**config.mk**
```make
export PLATFORM = ihp-sg13g2
export DESIGN_NAME = icache_fetch_ctrl
export DESIGN_NICKNAME = d
export VERILOG_FILES = /design/src/rtl/icache_fetch_ctrl.sv
export SDC_FILE = /design/constraint.sdc
export NUM_CORES = 1
export LEC_CHECK = 0
export BUFFER_PORTS_ARGS = -buffer_cell sg13g2_buf_4
export CAP_MARGIN = 20
export CORE_UTILIZATION = 45
export DETAILED_ROUTE_END_ITERATION = 7
export GPL_ROUTABILITY_DRIVEN = 0
export HOLD_SLACK_MARGIN = 0.05
export PLACE_DENSITY = 0.74
export SYNTH_ARGS = -nofsm -noshare
export SYNTH_HDL_FRONTEND = slang
export SYNTH_SLANG_ARGS = --single-unit
```
**constraint.sdc**
```tcl
create_clock -name clk_i -period 1.05 [get_ports clk_i]
set_input_delay 0 -clock clk_i [delete_from_list [all_inputs] [get_ports clk_i]]
set_output_delay 0 -clock clk_i [all_outputs]
set_load 0.02 [all_outputs]
```
**src/rtl/icache_fetch_ctrl.sv**
```systemverilog
// Purpose : sequences one fetch request at a time into the icache, drops stale responses
//           after a redirect, retries timed-out accesses, and serialises full invalidations.
// Latency : fetch_req_i sampled in IDLE -> icache_req_valid_o next cycle; minimum 3 cycles to fetch_valid_o.
// Backpr. : icache_req_valid_o and its address hold until icache_ready_i; fetch_stall_o holds the PC.
//
// Ports:
//   clk_i, rstn_i                 clock, synchronous active-low reset
//   fetch_req_i, fetch_addr_i     request from the fetch stage
//   flush_i                       PC redirect, makes any outstanding access stale
//   invalidate_icache_i           pulse requesting a full icache invalidation
//   icache_ready_i                icache accepts a request/invalidate this cycle
//   icache_resp_*_i               response word and page-fault flag
//   icache_req_valid_o/addr_o     request to the icache
//   icache_inval_o, icache_kill_o invalidate command, abort of the outstanding access
//   fetch_valid_o/data_o/xcpt_o   registered delivery back to the fetch stage
//   fetch_stall_o                 fetch stage must hold its PC
//   retry_o                       pulse when a timed-out access is reissued
//
// Build option: define FETCH_TIMEOUT_EN to include the timeout counter, retry path and KILL timeout exit.

module icache_fetch_ctrl #(
    parameter int ADDR_SIZE = 40,
    parameter int TIMEOUT   = 64
) (
    input  logic                 clk_i,
    input  logic                 rstn_i,
    input  logic                 fetch_req_i,
    input  logic [ADDR_SIZE-1:0] fetch_addr_i,
    input  logic                 flush_i,
    input  logic                 invalidate_icache_i,
    input  logic                 icache_ready_i,
    input  logic                 icache_resp_valid_i,
    input  logic [31:0]          icache_resp_data_i,
    input  logic                 icache_resp_xcpt_i,
    output logic                 icache_req_valid_o,
    output logic [ADDR_SIZE-1:0] icache_req_addr_o,
    output logic                 icache_inval_o,
    output logic                 icache_kill_o,
    output logic                 fetch_valid_o,
    output logic [31:0]          fetch_data_o,
    output logic                 fetch_xcpt_o,
    output logic                 fetch_stall_o,
    output logic                 retry_o
);

    typedef enum logic [2:0] {
        S_IDLE,
        S_REQ,
        S_WAIT,
        S_KILL,
        S_INVAL,
        S_INVAL_WAIT
    } state_e;

    state_e               state_q, state_d;
    logic [ADDR_SIZE-1:0] addr_q, addr_d;
    logic                 inval_pend_q, inval_pend_d;
    logic                 kill_first_q, kill_first_d;
    logic                 fetch_valid_q, fetch_valid_d;
    logic [31:0]          fetch_data_q, fetch_data_d;
    logic                 fetch_xcpt_q, fetch_xcpt_d;
    logic                 tmo_hit;

`ifdef FETCH_TIMEOUT_EN
    localparam int               CNT_W   = (TIMEOUT > 1) ? $clog2(TIMEOUT) : 1;
    localparam logic [CNT_W-1:0] CNT_MAX = CNT_W'(TIMEOUT - 1);

    logic [CNT_W-1:0] cnt_q, cnt_d;

    // Cleared on any state change (covers entry into WAIT and KILL), counts while
    // resident in WAIT/KILL and saturates at TIMEOUT-1 instead of wrapping.
    always_comb begin
        cnt_d = cnt_q;
        if (state_d != state_q) begin
            cnt_d = '0;
        end else if ((state_q == S_WAIT || state_q == S_KILL) && cnt_q != CNT_MAX) begin
            cnt_d = cnt_q + CNT_W'(1);
        end
    end

    always_ff @(posedge clk_i) begin
        if (!rstn_i) cnt_q <= '0;
        else         cnt_q <= cnt_d;
    end

    assign tmo_hit = (cnt_q == CNT_MAX);
`else
    // No timeout hardware: WAIT and KILL wait for a response indefinitely.
    // TIMEOUT has no effect here; the comparison is always false.
    assign tmo_hit = (TIMEOUT < 0);
`endif

    // State register
    always_ff @(posedge clk_i) begin
        if (!rstn_i) state_q <= S_IDLE;
        else         state_q <= state_d;
    end

    // Next-state logic
    always_comb begin
        state_d = state_q;
        case (state_q)
            S_IDLE: begin
                if (inval_pend_q || invalidate_icache_i) state_d = S_INVAL;
                else if (fetch_req_i && !flush_i)        state_d = S_REQ;
            end
            S_REQ: begin
                // Accepted in the same cycle as a redirect: the icache owns a stale access.
                if (icache_ready_i && flush_i) state_d = S_KILL;
                else if (icache_ready_i)       state_d = S_WAIT;
                else if (flush_i)              state_d = S_IDLE;
            end
            S_WAIT: begin
                if (icache_resp_valid_i) state_d = S_IDLE;
                else if (flush_i)        state_d = S_KILL;
                else if (tmo_hit)        state_d = S_REQ;
            end
            S_KILL: begin
                if (icache_resp_valid_i || tmo_hit) state_d = S_IDLE;
            end
            S_INVAL: begin
                if (icache_ready_i) state_d = S_INVAL_WAIT;
            end
            S_INVAL_WAIT: begin
                if (icache_ready_i) state_d = S_IDLE;
            end
            default: state_d = S_IDLE;
        endcase
    end

    // Datapath and bookkeeping registers
    always_comb begin
        addr_d        = addr_q;
        fetch_valid_d = 1'b0;
        fetch_data_d  = fetch_data_q;
        fetch_xcpt_d  = fetch_xcpt_q;
        if (state_q == S_IDLE && state_d == S_REQ) addr_d = fetch_addr_i;
        // A flush in the response cycle makes the word stale; it is not delivered.
        if (state_q == S_WAIT && icache_resp_valid_i && !flush_i) begin
            fetch_valid_d = 1'b1;
            fetch_data_d  = icache_resp_data_i;
            fetch_xcpt_d  = icache_resp_xcpt_i;
        end
        if (state_d == S_INVAL && state_q != S_INVAL) inval_pend_d = 1'b0;
        else                                          inval_pend_d = inval_pend_q | invalidate_icache_i;
        kill_first_d = (state_d == S_KILL) && (state_q != S_KILL);
    end

    always_ff @(posedge clk_i) begin
        if (!rstn_i) begin
            addr_q        <= '0;
            inval_pend_q  <= 1'b0;
            kill_first_q  <= 1'b0;
            fetch_valid_q <= 1'b0;
            fetch_data_q  <= '0;
            fetch_xcpt_q  <= 1'b0;
        end else begin
            addr_q        <= addr_d;
            inval_pend_q  <= inval_pend_d;
            kill_first_q  <= kill_first_d;
            fetch_valid_q <= fetch_valid_d;
            fetch_data_q  <= fetch_data_d;
            fetch_xcpt_q  <= fetch_xcpt_d;
        end
    end

    // Output logic
    always_comb begin
        icache_req_valid_o = (state_q == S_REQ);
        icache_inval_o     = (state_q == S_INVAL);
        // Retry fires only when the timeout is the winning WAIT exit.
        retry_o            = (state_q == S_WAIT) && !icache_resp_valid_i && !flush_i && tmo_hit;
        icache_kill_o      = ((state_q == S_KILL) && kill_first_q) || retry_o;
        fetch_stall_o      = (state_q != S_IDLE) || inval_pend_q;
    end

    assign icache_req_addr_o = addr_q;
    assign fetch_valid_o     = fetch_valid_q;
    assign fetch_data_o      = fetch_data_q;
    assign fetch_xcpt_o      = fetch_xcpt_q;

endmodule
```
==> run summary, run 1 <==
The flow ran to the end, but the final reports show violations. The checks that failed: fanout limit, setup timing. The minimum setup slack in the final design was -0.0506 ns. The first detailed-routing pass ran for 6 iterations. The max-fanout violation count is 1. The endpoint identified for the worst register-to-register timing path is fetch_data_o[30]$_SDFFE_PN0P_. The static leakage power came out at 0.281 uW. The min-delay analysis places its worst path in the category in -> reg. sg13g2_dfrbpq_1 is the most common cell in the netlist.

The cell count after synthesis came out at 320. The tools report the post-layout net count as 758. The largest single stage delay on the critical path is 0.24 ns. The top layer used by detailed routing was Metal4. For the pin with the worst max-slew slack, the measured transition is 0.232 ns. Sequential elements use 58.3% of the synthesized area.

Destination of the worst hold path: icache_req_addr_o[26]$_SDFFE_PN0P_. TritonCTS created 17 clock buffers. For this run the aggregate overflow at the end of global routing stands at 0. The tools report the power after layout as 7090 uW. By area the synthesized netlist is led by sg13g2_dfrbpq_1, sg13g2_mux2_1, sg13g2_and2_1. The tap cell count was 0. The die is 156 microns tall. The tools report the highest achievable clock rate as 909 MHz. TritonCTS built the clock tree. The die is 156 microns wide. In the final layout, the share of cells above drive strength 1 is 35.5%.

Across the routed clock network, the largest skew measured is 0.00456 ns. The count of buffers inserted at the top-level ports was 157; the proportion of netlist area held by the largest area contributor was 58.3%. The run gives 14,200 sq um as the core box area. The type of the worst setup path was reg -> reg. For the finished layout, the period the worst path requires is 1.10 ns. The tool flagged a number of max-cap violations equal to 0. Setup repair after global routing could not meet its margin everywhere. Global-route wire length before repair: 25.2 mm. The number of antenna violations at the first check in global routing was 0; the count of H-tree levels built during CTS was 4.

The total count of hold-check failures in the final report is 0, and the relative area change from synthesis to final layout is 77.2%. The final route contains 3,266 vias. The sort of element at the start of the critical path was a flip-flop. Across all register-to-register paths, the minimum setup slack is -0.05 ns. The worst-case IR drop observed on VDD is 11,500 uV. The netlist uses 26 different library cells. Detailed placement ended at an HPWL of 11.6 mm. The number of pins with negative max-slew slack in the final report is 0. Counting instances, the worst hold path has a depth of 5. The largest individual stage delay along the critical path comes from the cell sg13g2_nor4_2.

For the worst relative slew slack, the log shows 90.7%. The buffer type at the clock tree root is sg13g2_buf_4. The type of destination of the critical path is a flip-flop. The post-synthesis instance area came out at 6630 sq um. Of all nets on the critical path, the largest fanout is 8. For this run, the total global-route usage over all layers was measured as 9.35%.

The die outline area was 24,500 sq um; the sum of Metal3 wire segment lengths after detailed routing was 6.15 mm. The row count came out at 31. The logs give -0.00688 ns for the post-placement setup slack and 159 for the number of top-level pins. The detailed router's first-iteration violation count came out at 179. Dividing the final minimum period by the clock period gives 105%.

The count of yosys warnings during synthesis was 1; the post-route antenna net violation count was 0. Clock-pin slew was measured on the worst setup and hold paths at 0.03 ns. Counting flops and latches in the post-synthesis netlist gives 79. The later pin in the worst-skew pair is clocked with a latency of 0.33 ns. The reg-to-reg critical path startpoint was state_q[0]$_SDFF_PN0_.

Data arrives at the worst endpoint at 1.31 ns. Counting instances in the post-synthesis netlist gives the leading cell types as sg13g2_dfrbpq_1, sg13g2_and2_1, sg13g2_mux2_1, sg13g2_nand2b_1, sg13g2_a21oi_1. Among all flip-flop cells after synthesis, the most frequent one is sg13g2_dfrbpq_1. The logs give 32 for the setup violation total in the final timing report and 79 for the total clock sinks. STA puts the critical path data required time at 1.26 ns. The number of cells on the worst reg-to-reg path was 6. The critical path goes through nand2b_1, nor4_2, buf_4, buf_16, nand2b_2, a21oi_2. Entering global routing, the biggest net connects 17 pins. The total length of routed Metal4 wires was 213 microns; the via density per instance was 4.73. In the final routing, the length of wire on Metal2 measures 11.0 mm.

The worst hold path begins at fetch_req_i. Of all cell types, the one taking the most synthesized area is sg13g2_dfrbpq_1. The effective utilization at floorplan is 46.8%. The most critical setup path has its startpoint at state_q[0]$_SDFF_PN0_. The clock passes through at most 2 buffers.

The synthesized area per cell is 20.7 sq um. In the routed design, unresolved DRC markers number 0. The number of diodes added for antenna fixing is 0, and the average wire per standard cell is 25.2 microns. The detailed-route wire length is 17.4 mm. The number of global-route vias before repair came out at 3,552.

Power spread over the standard cell area amounts to 603 nW/um^2.
==> stage by stage <==
stage          setup TNS, ns  hold slack (ns)  util [%]  instance area, sq um  instances
3_3_place_gp               0            0.169      67.5                  9560        571
5_1_grt                -2.88            0.148      82.9                 11800        691
2_1_floorplan        -0.0822            0.106         -                  7200        398
6_report              -0.786            0.165      82.9                 11800        691
4_1_cts                    0            0.145      80.0                 11300        681
3_5_place_dp         -0.0118            0.173      67.5                  9560        571
==> registers in the layout (all words and copies together) (netlist names) <==
name / cells
icache_req_addr_o: 40
fetch_valid_o: 1
kill_first_q: 1
fetch_xcpt_o: 1
inval_pend_q: 1
state_q: 3
fetch_data_o: 32
==> layout make-up <==
class	instances	area (sq um)
Clock buffer	31	494
Clock inverter	1	5.44
Fill cell	506	2420
Inverter	5	27.2
Multi-Input combinational cell	211	2430
Sequential cell	79	3880
Tie cell	80	581
Timing Repair Buffer	284	4340
==> where the power goes <==
group	total, uW	switching [uW]	internal, uW
clock	2110	815	1300
sequential	4180	25.4	4150
combinational	795	285	509
total	7090	1130	5960
==> kinds of logic after synthesis <==
logic type	Yosys count	synth area share, %
AND/OR/NAND/NOR	134	17.8
flip-flops	79	58.3
multiplexers	40	11.0
AO/OA/AOI/OAI	37	5.06
buffers and inverters	28	7.60
other	2	0.219
==> repair_timing <==
action                     CTS  global route
gates cloned                 0             0
setup buffers                0            10
resized for setup            2            57
hold endpoints to repair    78             0
pin swaps                    0            33
hold buffers                78             0
setup endpoints to repair   10            66
==> routing by layer <==
metal	track usage [%]	vias up
Metal1	-	1770
Metal2	26.8	1455
Metal3	12.3	41
Metal4	0	0
Metal5	0	-
==> worst max-delay path by stage <==
stage,cells after the start,endpoint
2_1_floorplan,7,icache_req_addr_o[10]$_SDFFE_PN0P_
3_3_place_gp,6,fetch_data_o[2]$_SDFFE_PN0P_
3_5_place_dp,6,icache_req_addr_o[37]$_SDFFE_PN0P_
4_1_cts,6,icache_req_addr_o[37]$_SDFFE_PN0P_
5_1_grt,6,fetch_data_o[17]$_SDFFE_PN0P_
6_report,6,fetch_data_o[30]$_SDFFE_PN0P_
==> cells in the final DEF, fill, tap and decap left out, types with 2 or more instances in the layout <==
master                Yosys  layout
sg13g2_a21oi_1           37      19
sg13g2_a21oi_2            0      18
sg13g2_and2_1            41      41
sg13g2_buf_1              7      40
sg13g2_buf_16             5       6
sg13g2_buf_2              1       3
sg13g2_buf_4              1     161
sg13g2_buf_8              5      27
sg13g2_dfrbpq_1          79      76
sg13g2_dfrbpq_2           0       3
sg13g2_dlygate4sd3_1      0      78
sg13g2_inv_1              5       6
sg13g2_mux2_1            39      39
sg13g2_nand2_1           35      13
sg13g2_nand2_2            0      22
sg13g2_nand2b_1          39      38
sg13g2_nor2_1             5       5
sg13g2_nor2b_1            2       2
sg13g2_nor3_1             4       4
sg13g2_nor4_1             2       2
sg13g2_tiehi              1      79
==> critical path: cells and delay by family (launching register included) <==
family	cells	cell delay (ns)
AOI/OAI and AO/OA	1	0.05
buffers and inverters	2	0.28
DFF	1	0.19
and+or+nand+nor	3	0.45
Note: power is estimated with default switching activity, not from simulation.
==> run 2, diff against run 1 <==
MAX_ROUTING_LAYER = Metal4   (was unset)
==> run summary, run 2 (synthesis results as in run 1) <==
The flow ran to the end, but the final reports show violations. The detailed router placed 3,270 vias in this run. The tree built by TritonCTS fans out to 79 sinks. The utilization after layout is 82.9%. Buffer type at the clock tree root: sg13g2_buf_4. The maximum clock path buffer count is 2. The post-route fraction of the period consumed by the critical path works out to 104%. Sort of element at the start of the critical path: a flip-flop.

The reg-to-reg critical path startpoint was state_q[0]$_SDFF_PN0_. The final reports fail on fanout limit, setup timing. The register with the most flip-flops in the layout has 40 of them.

The final critical path time including I/O delays and setup works out to 1.09 ns. The floorplan step set the die height to 156 microns. The final layout contains 758 nets.

The worst path required time was 1.26 ns; the fill cell total of the finished layout was 506. Type of destination of the critical path: a flip-flop. The floorplan step defined a die boundary enclosing 24,500 sq um. Clock-pin slew was measured on the worst setup and hold paths at 0.03 ns. The logs give 7 for the number of iterations in the first detailed-routing pass and 571 for the total instance count after detailed placement. At the pin with the least slew margin, the transition time is 0.220 ns. The number of antenna violations at the first check in global routing came out at 0. Before CTS, the worst setup slack after placement is -0.00688 ns. The floorplan has 31 rows. The top cell types in the final layout, fill and taps aside, are sg13g2_buf_4, sg13g2_tiehi, sg13g2_dlygate4sd3_1. For the effective utilization at floorplan, the log shows 46.8%. Setup repair after global routing could not meet its margin everywhere.

The run gives 1 as the max-fanout violation count. Measured against its own limit, the worst slew margin works out to 91.2%. In this run the horizontal extent of the chip is 156 microns. The repair_antennas step left the layout with diodes totalling 0.

In this run the remaining antenna-violating nets after routing total 0. The tools report the clock latency on the worst-skew pair as 0.33 ns. Class of the tightest hold or removal check: in -> reg. Tap cell count: 0.

For this design the top-level I/O count stands at 159. The logs give 0 for the total of max-cap violations and 0 for the total grt overflow. In this run the register-to-register setup slack is -0.04 ns. Entering global routing, the biggest net connects 17 pins. The worst min-delay path startpoint is fetch_req_i.

After detailed routing, the average wire length per cell comes to 25.2 microns. Setup violation total in the final timing report: 31. Tracing the worst setup path back leads to its startpoint at state_q[0]$_SDFF_PN0_. The run gives 0.281 uW as the static leakage power.

The library cell used most frequently in the layout, excluding fill and tap cells, is sg13g2_buf_4. The tools report the detailed placer's ending HPWL as 11.6 mm. The share of cells above drive strength 1 works out to 35.5%.

STA puts the critical path data arrival time at 1.30 ns. The logs give 0 for the total count of hold-check failures in the final report and 25.3 mm for the global-route wire length before repair. The endpoint identified for the worst register-to-register timing path is fetch_data_o[30]$_SDFFE_PN0P_. The power after layout came out at 7080 uW.

The most critical setup path has its endpoint at fetch_data_o[30]$_SDFFE_PN0P_. During placement, the flow inserted port buffers numbering 157. Across every metal layer, demand over resource in global routing totals 13.0%. The tools report the number of pins with negative max-slew slack in the final report as 0.

TritonCTS built the clock tree. Detailed router's first-iteration violation count: 157. By startpoint and endpoint, the worst setup path is classified as reg -> reg.

The tools report the setup skew after layout as 0.00383 ns. Wires add up to 17.4 mm. In this run the standard cell core region covers 14,200 sq um. Using the TritonRoute via totals, the vias-per-cell ratio works out to 4.73. The peak supply drop is 11,500 uV, and the highest achievable clock rate is 917 MHz. The tools report the filler-free cell count of the finished design as 691.

The H-tree was split into 4 levels. The minimum setup slack in the final design came out at -0.0409 ns. The number of remaining DRC errors was 0; the number of cells on the worst reg-to-reg path was 6. The power per cell area is 603 nW/um^2, and the maximum fanout count along the critical path is 8. The relative area change from synthesis to final layout was 77.2%; the number of global-route vias before repair was 3,559. Buffers inserted during clock tree synthesis total 17.
run 2: cell counts in the layout (fill, tap and decap cells not counted):
No cell type changed its count.
run 2: worst min-delay path by stage:
stage / end / slack, ns / cells after the start
finish: icache_req_addr_o[26]$_SDFFE_PN0P_ / 0.16 / 5
global route: icache_req_addr_o[26]$_SDFFE_PN0P_ / 0.15 / 5
CTS: icache_req_addr_o[10]$_SDFFE_PN0P_ / 0.15 / 5
detailed placement: fetch_data_o[3]$_SDFFE_PN0P_ / 0.17 / 3
global placement: fetch_data_o[31]$_SDFFE_PN0P_ / 0.17 / 3
floorplan: fetch_data_o[0]$_SDFFE_PN0P_ / 0.11 / 2
run 2: metrics by stage:
| stage | cell area, sq um | hold WS (ns) | TNS [ns] |
|---|---|---|---|
| 2_1_floorplan | 7200 | 0.106 | -0.0822 |
| 3_3_place_gp | 9560 | 0.169 | 0 |
| 3_5_place_dp | 9560 | 0.173 | -0.0118 |
| 4_1_cts | 11300 | 0.145 | 0 |
| 5_1_grt | 11800 | 0.148 | -2.88 |
| 6_report | 11800 | 0.165 | -0.560 |
run 2: what timing repair did:
item,CTS,global route
pin swaps,0,33
resized for setup,2,57
endpoints found under the hold margin,78,0
setup endpoints to repair,10,66
hold buffers,78,0
setup buffers,0,10
run 2: area by class of cell:
type | instances | area, sq um | area share [%]
multi-input cells | 211 | 2430 | 20.7
clock buffers | 31 | 494 | 4.20
clock inverters | 1 | 5.44 | 0.0463
flip-flops and latches | 79 | 3880 | 33.0
tie cells | 80 | 581 | 4.94
inverters | 5 | 27.2 | 0.232
repair buffers | 284 | 4340 | 37.0
run 2: report_power, final:
| group | switching (uW) | internal, uW | total [uW] |
|---|---|---|---|
| registers | 25.5 | 4150 | 4180 |
| logic | 285 | 509 | 794 |
| clock network | 812 | 1300 | 2110 |
| total | 1120 | 5960 | 7080 |
run 2: worst max-delay path, stage by stage, from the launching register on:
cell and delay, ns:
sg13g2_dfrbpq_2 0.19, sg13g2_nand2b_1 0.11, sg13g2_nor4_2 0.24, sg13g2_buf_4 0.19, sg13g2_buf_16 0.09, sg13g2_nand2b_2 0.09
sg13g2_a21oi_2 0.05
run 2: layer usage:
layer | routed length, microns | global-route usage (%) | part of all wire (%)
Metal5 | 0 | - | 0
Metal4 | 387 | 0 | 2.2
Metal3 | 6170 | 12.3 | 35
Metal2 | 10800 | 26.8 | 62
==> run 3, diff against run 2 <==
CORE_UTILIZATION = 50   (was 45)
PLACE_DENSITY = 0.78   (was 0.74)
clock period = 1.15 ns   (was 1.05 ns; I/O delays follow)
==> run summary, run 3 (synthesis results as in run 1) <==
At the later pin of the worst-skew pair, clock insertion delay measures 0.33 ns. By startpoint and endpoint, the worst setup path is classified as reg -> reg. Static timing analysis puts the maximum clock frequency at 903 MHz.

The clock tree synthesis step divided the H-tree into 4 levels. In the global route stage, Metal3 resource usage came out at 13.4%. The count of buffers inserted at the top-level ports is 157, and the fraction of Metal4 tracks used by global routing is 0.737%.

After detailed routing, the average wire length per cell comes to 25.2 microns. The tools report the worst min-delay path startpoint as fetch_req_i. The path class of the tightest hold or removal check is in -> reg. The power per cell area was 561 nW/um^2; the number of pins with negative max-slew slack in the final report was 0. The relative area change from synthesis to final layout is 68.0%, and the detailed router's first-iteration violation count is 175. The HPWL after detailed placement is 11.6 mm. The clock passes through at most 2 buffers.

0 antenna diodes ended up in the layout. Of all nets on the critical path, the largest fanout is 7. Setup violation total in the final timing report: 0. The worst register-to-register path has a depth of 6.

The slew at the pin with the worst max-slew slack was 0.241 ns. On the final layout, the worst clock skew is 0.00371 ns. For the instance area at placement, the log shows 9430 sq um.

The first global-routing pass estimated 26.2 mm of wire. For the max-fanout violation count, the log shows 1. The routed layout has 3,310 vias. Number of antenna violations at the first check in global routing: 0. The number of top-level pins was 159; the worst relative slew slack was 90.4%. The tools report the type of destination of the critical path as a flip-flop. Global routing consumed, over all layers together, 14.6% of the routing resources.

Summing all flip-flop and latch instances after layout gives 3870 sq um. The final reports fail on fanout limit. The critical path's most frequent cell is sg13g2_buf_8. Master of the slowest instance on the critical path: sg13g2_and4_2.

OpenSTA, run right after detailed placement, puts the worst setup slack at 0.00993 ns. Walking the worst path, the cells encountered are nor3_2, and4_2, buf_8, buf_8, mux2_1, and2_1. The floorplan has 30 rows.

In this run the critical register-to-register path is captured at icache_req_addr_o[39]$_SDFFE_PN0P_. The tool flagged a number of max-cap violations equal to 0. For this block, the routed nets add up to 16.9 mm of wire.

Counting the fill cells in the layout gives 414. At the end of the flow, the number of nets in the layout was 752. For the setup TNS, the log shows 0 ns.

The number of remaining DRC errors came out at 0. The tools report the setup slack of the most critical reg-to-reg path as 0.04 ns. In the final layout, the multi-input gates occupy 2250 sq um. In this run the standard cell core region covers 13,000 sq um. The minimum setup slack in the final design came out at 0.0432 ns. In the finished design, the share of the clock period the worst path needs comes to 96.2%.

Clock-pin slew was measured on the worst setup and hold paths at 0.03 ns. The first TritonRoute pass finished after 4 iterations. Global routing consumed, on the Metal2 layer, 29.9% of the routing resources.

Total clock sinks: 79. The completed layout was analyzed and its total power is 6250 uW. For the pin count of the biggest net entering global routing, the log shows 17. Data on the critical path is required at its endpoint by 1.36 ns. The register with the most flip-flops in the layout has 40 of them. The tools report the number of global-route vias before repair as 3,620. Arrival time of data at the critical path endpoint: 1.32 ns. Using the TritonRoute via totals, the vias-per-cell ratio works out to 4.93.

The effective utilization at floorplan was 51.0%; the post-route antenna net violation count was 0. The TritonCTS buffer count came out at 17. STA classifies the critical path startpoint as a flip-flop.

Die span in x: 150 microns. The logs give 16,200 uV for the peak supply drop and 85.7% for the utilization after layout. The reg-to-reg critical path startpoint was state_q[0]$_SDFF_PN0_.

The run finished, with violations left. The library cells used most frequently in the layout, excluding fill and tap cells, are sg13g2_buf_4, sg13g2_dfrbpq_1, sg13g2_tiehi, sg13g2_dlygate4sd3_1, sg13g2_and2_1. TritonCTS built the clock tree.

Buffer type at the clock tree root: sg13g2_buf_4. The most utilized layer in the global route result is Metal2. After global routing the overflow that remains totals 0.

The static leakage power came out at 0.240 uW. The die outline area was 22,600 sq um; the tap cell count was 0. Largest incremental delay on the critical path: 0.23 ns. The clock period could shrink to 1.11 ns. The share of cells above drive strength 1 is 29.5%. For hold timing, the worst endpoint is icache_req_addr_o[33]$_SDFFE_PN0P_.

The die is 150 microns tall. The library cell used most frequently in the layout, excluding fill and tap cells, is sg13g2_buf_4. Counting instances, the worst hold path has a depth of 5.

The run gives 11,100 sq um as the final design instance area without fill. The total count of hold-check failures in the final report is 0.
## run 3: cell count changes in the layout (fill, tap and decap cells not counted), sizes merged
cell         change
dlygate4sd3      +1
buf             -21
## run 3: what timing repair did
| item | CTS | global route |
|---|---|---|
| setup buffers | 0 | 2 |
| setup endpoints to repair | 3 | 56 |
| resized for setup | 1 | 4 |
| pin swaps | 0 | 2 |
| hold buffers | 79 | 0 |
| hold endpoints to repair | 78 | 0 |
## run 3: layout make-up
| type | count | area share (%) |
|---|---|---|
| tie | 80 | 5.21 |
| clock inverter | 1 | 0.0488 |
| clock buffer | 17 | 3.52 |
| sequential | 79 | 34.7 |
| inverter | 5 | 0.244 |
| timing repair buffer | 278 | 36.1 |
| multi-input combinational | 211 | 20.2 |
## run 3: routing by layer
metal / part of all wire, % / up-vias / wire length, microns
Metal3: 35 / 70 / 5980
Metal2: 61 / 1508 / 10400
Metal5: 0 / - / 0
Metal1: - / 1732 / -
Metal4: 3.4 / 0 / 568
## run 3: where the power goes
group	internal [uW]	switching (uW)
sequential	3790	21.6
clock	1050	690
combinational	448	256
## run 3: how the worst max path moves through the flow
stage                     cells after the start  slack [ns]                    start                            endpoint
after floorplan                               7        0.06    state_q[2]$_SDFF_PN0_  icache_req_addr_o[10]$_SDFFE_PN0P_
after global placement                        5        0.04  inval_pend_q$_SDFF_PP0_   icache_req_addr_o[4]$_SDFFE_PN0P_
after detailed placement                      6        0.01    state_q[1]$_SDFF_PN0_  icache_req_addr_o[18]$_SDFFE_PN0P_
after CTS                                     6       0.006    state_q[2]$_SDFF_PN0_        fetch_data_o[3]$_SDFFE_PN0P_
after global routing                          6       -0.02    state_q[0]$_SDFF_PN0_  icache_req_addr_o[39]$_SDFFE_PN0P_
final                                         6        0.04    state_q[0]$_SDFF_PN0_  icache_req_addr_o[39]$_SDFFE_PN0P_
## run 3: metrics by stage
stage	cells	hold WS (ns)
finish	671	0.158
global route	671	0.157
CTS	669	0.0882
detailed placement	572	0.170
global placement	572	0.170
floorplan	398	0.106
## run 3: critical path: cells and delay by family, from the launching register on
kind / cells / cell delay (ns)
multiplexers: 1 / 0.17
buffers and inverters: 2 / 0.19
flip-flops: 1 / 0.19
AND/OR/NAND/NOR: 3 / 0.43
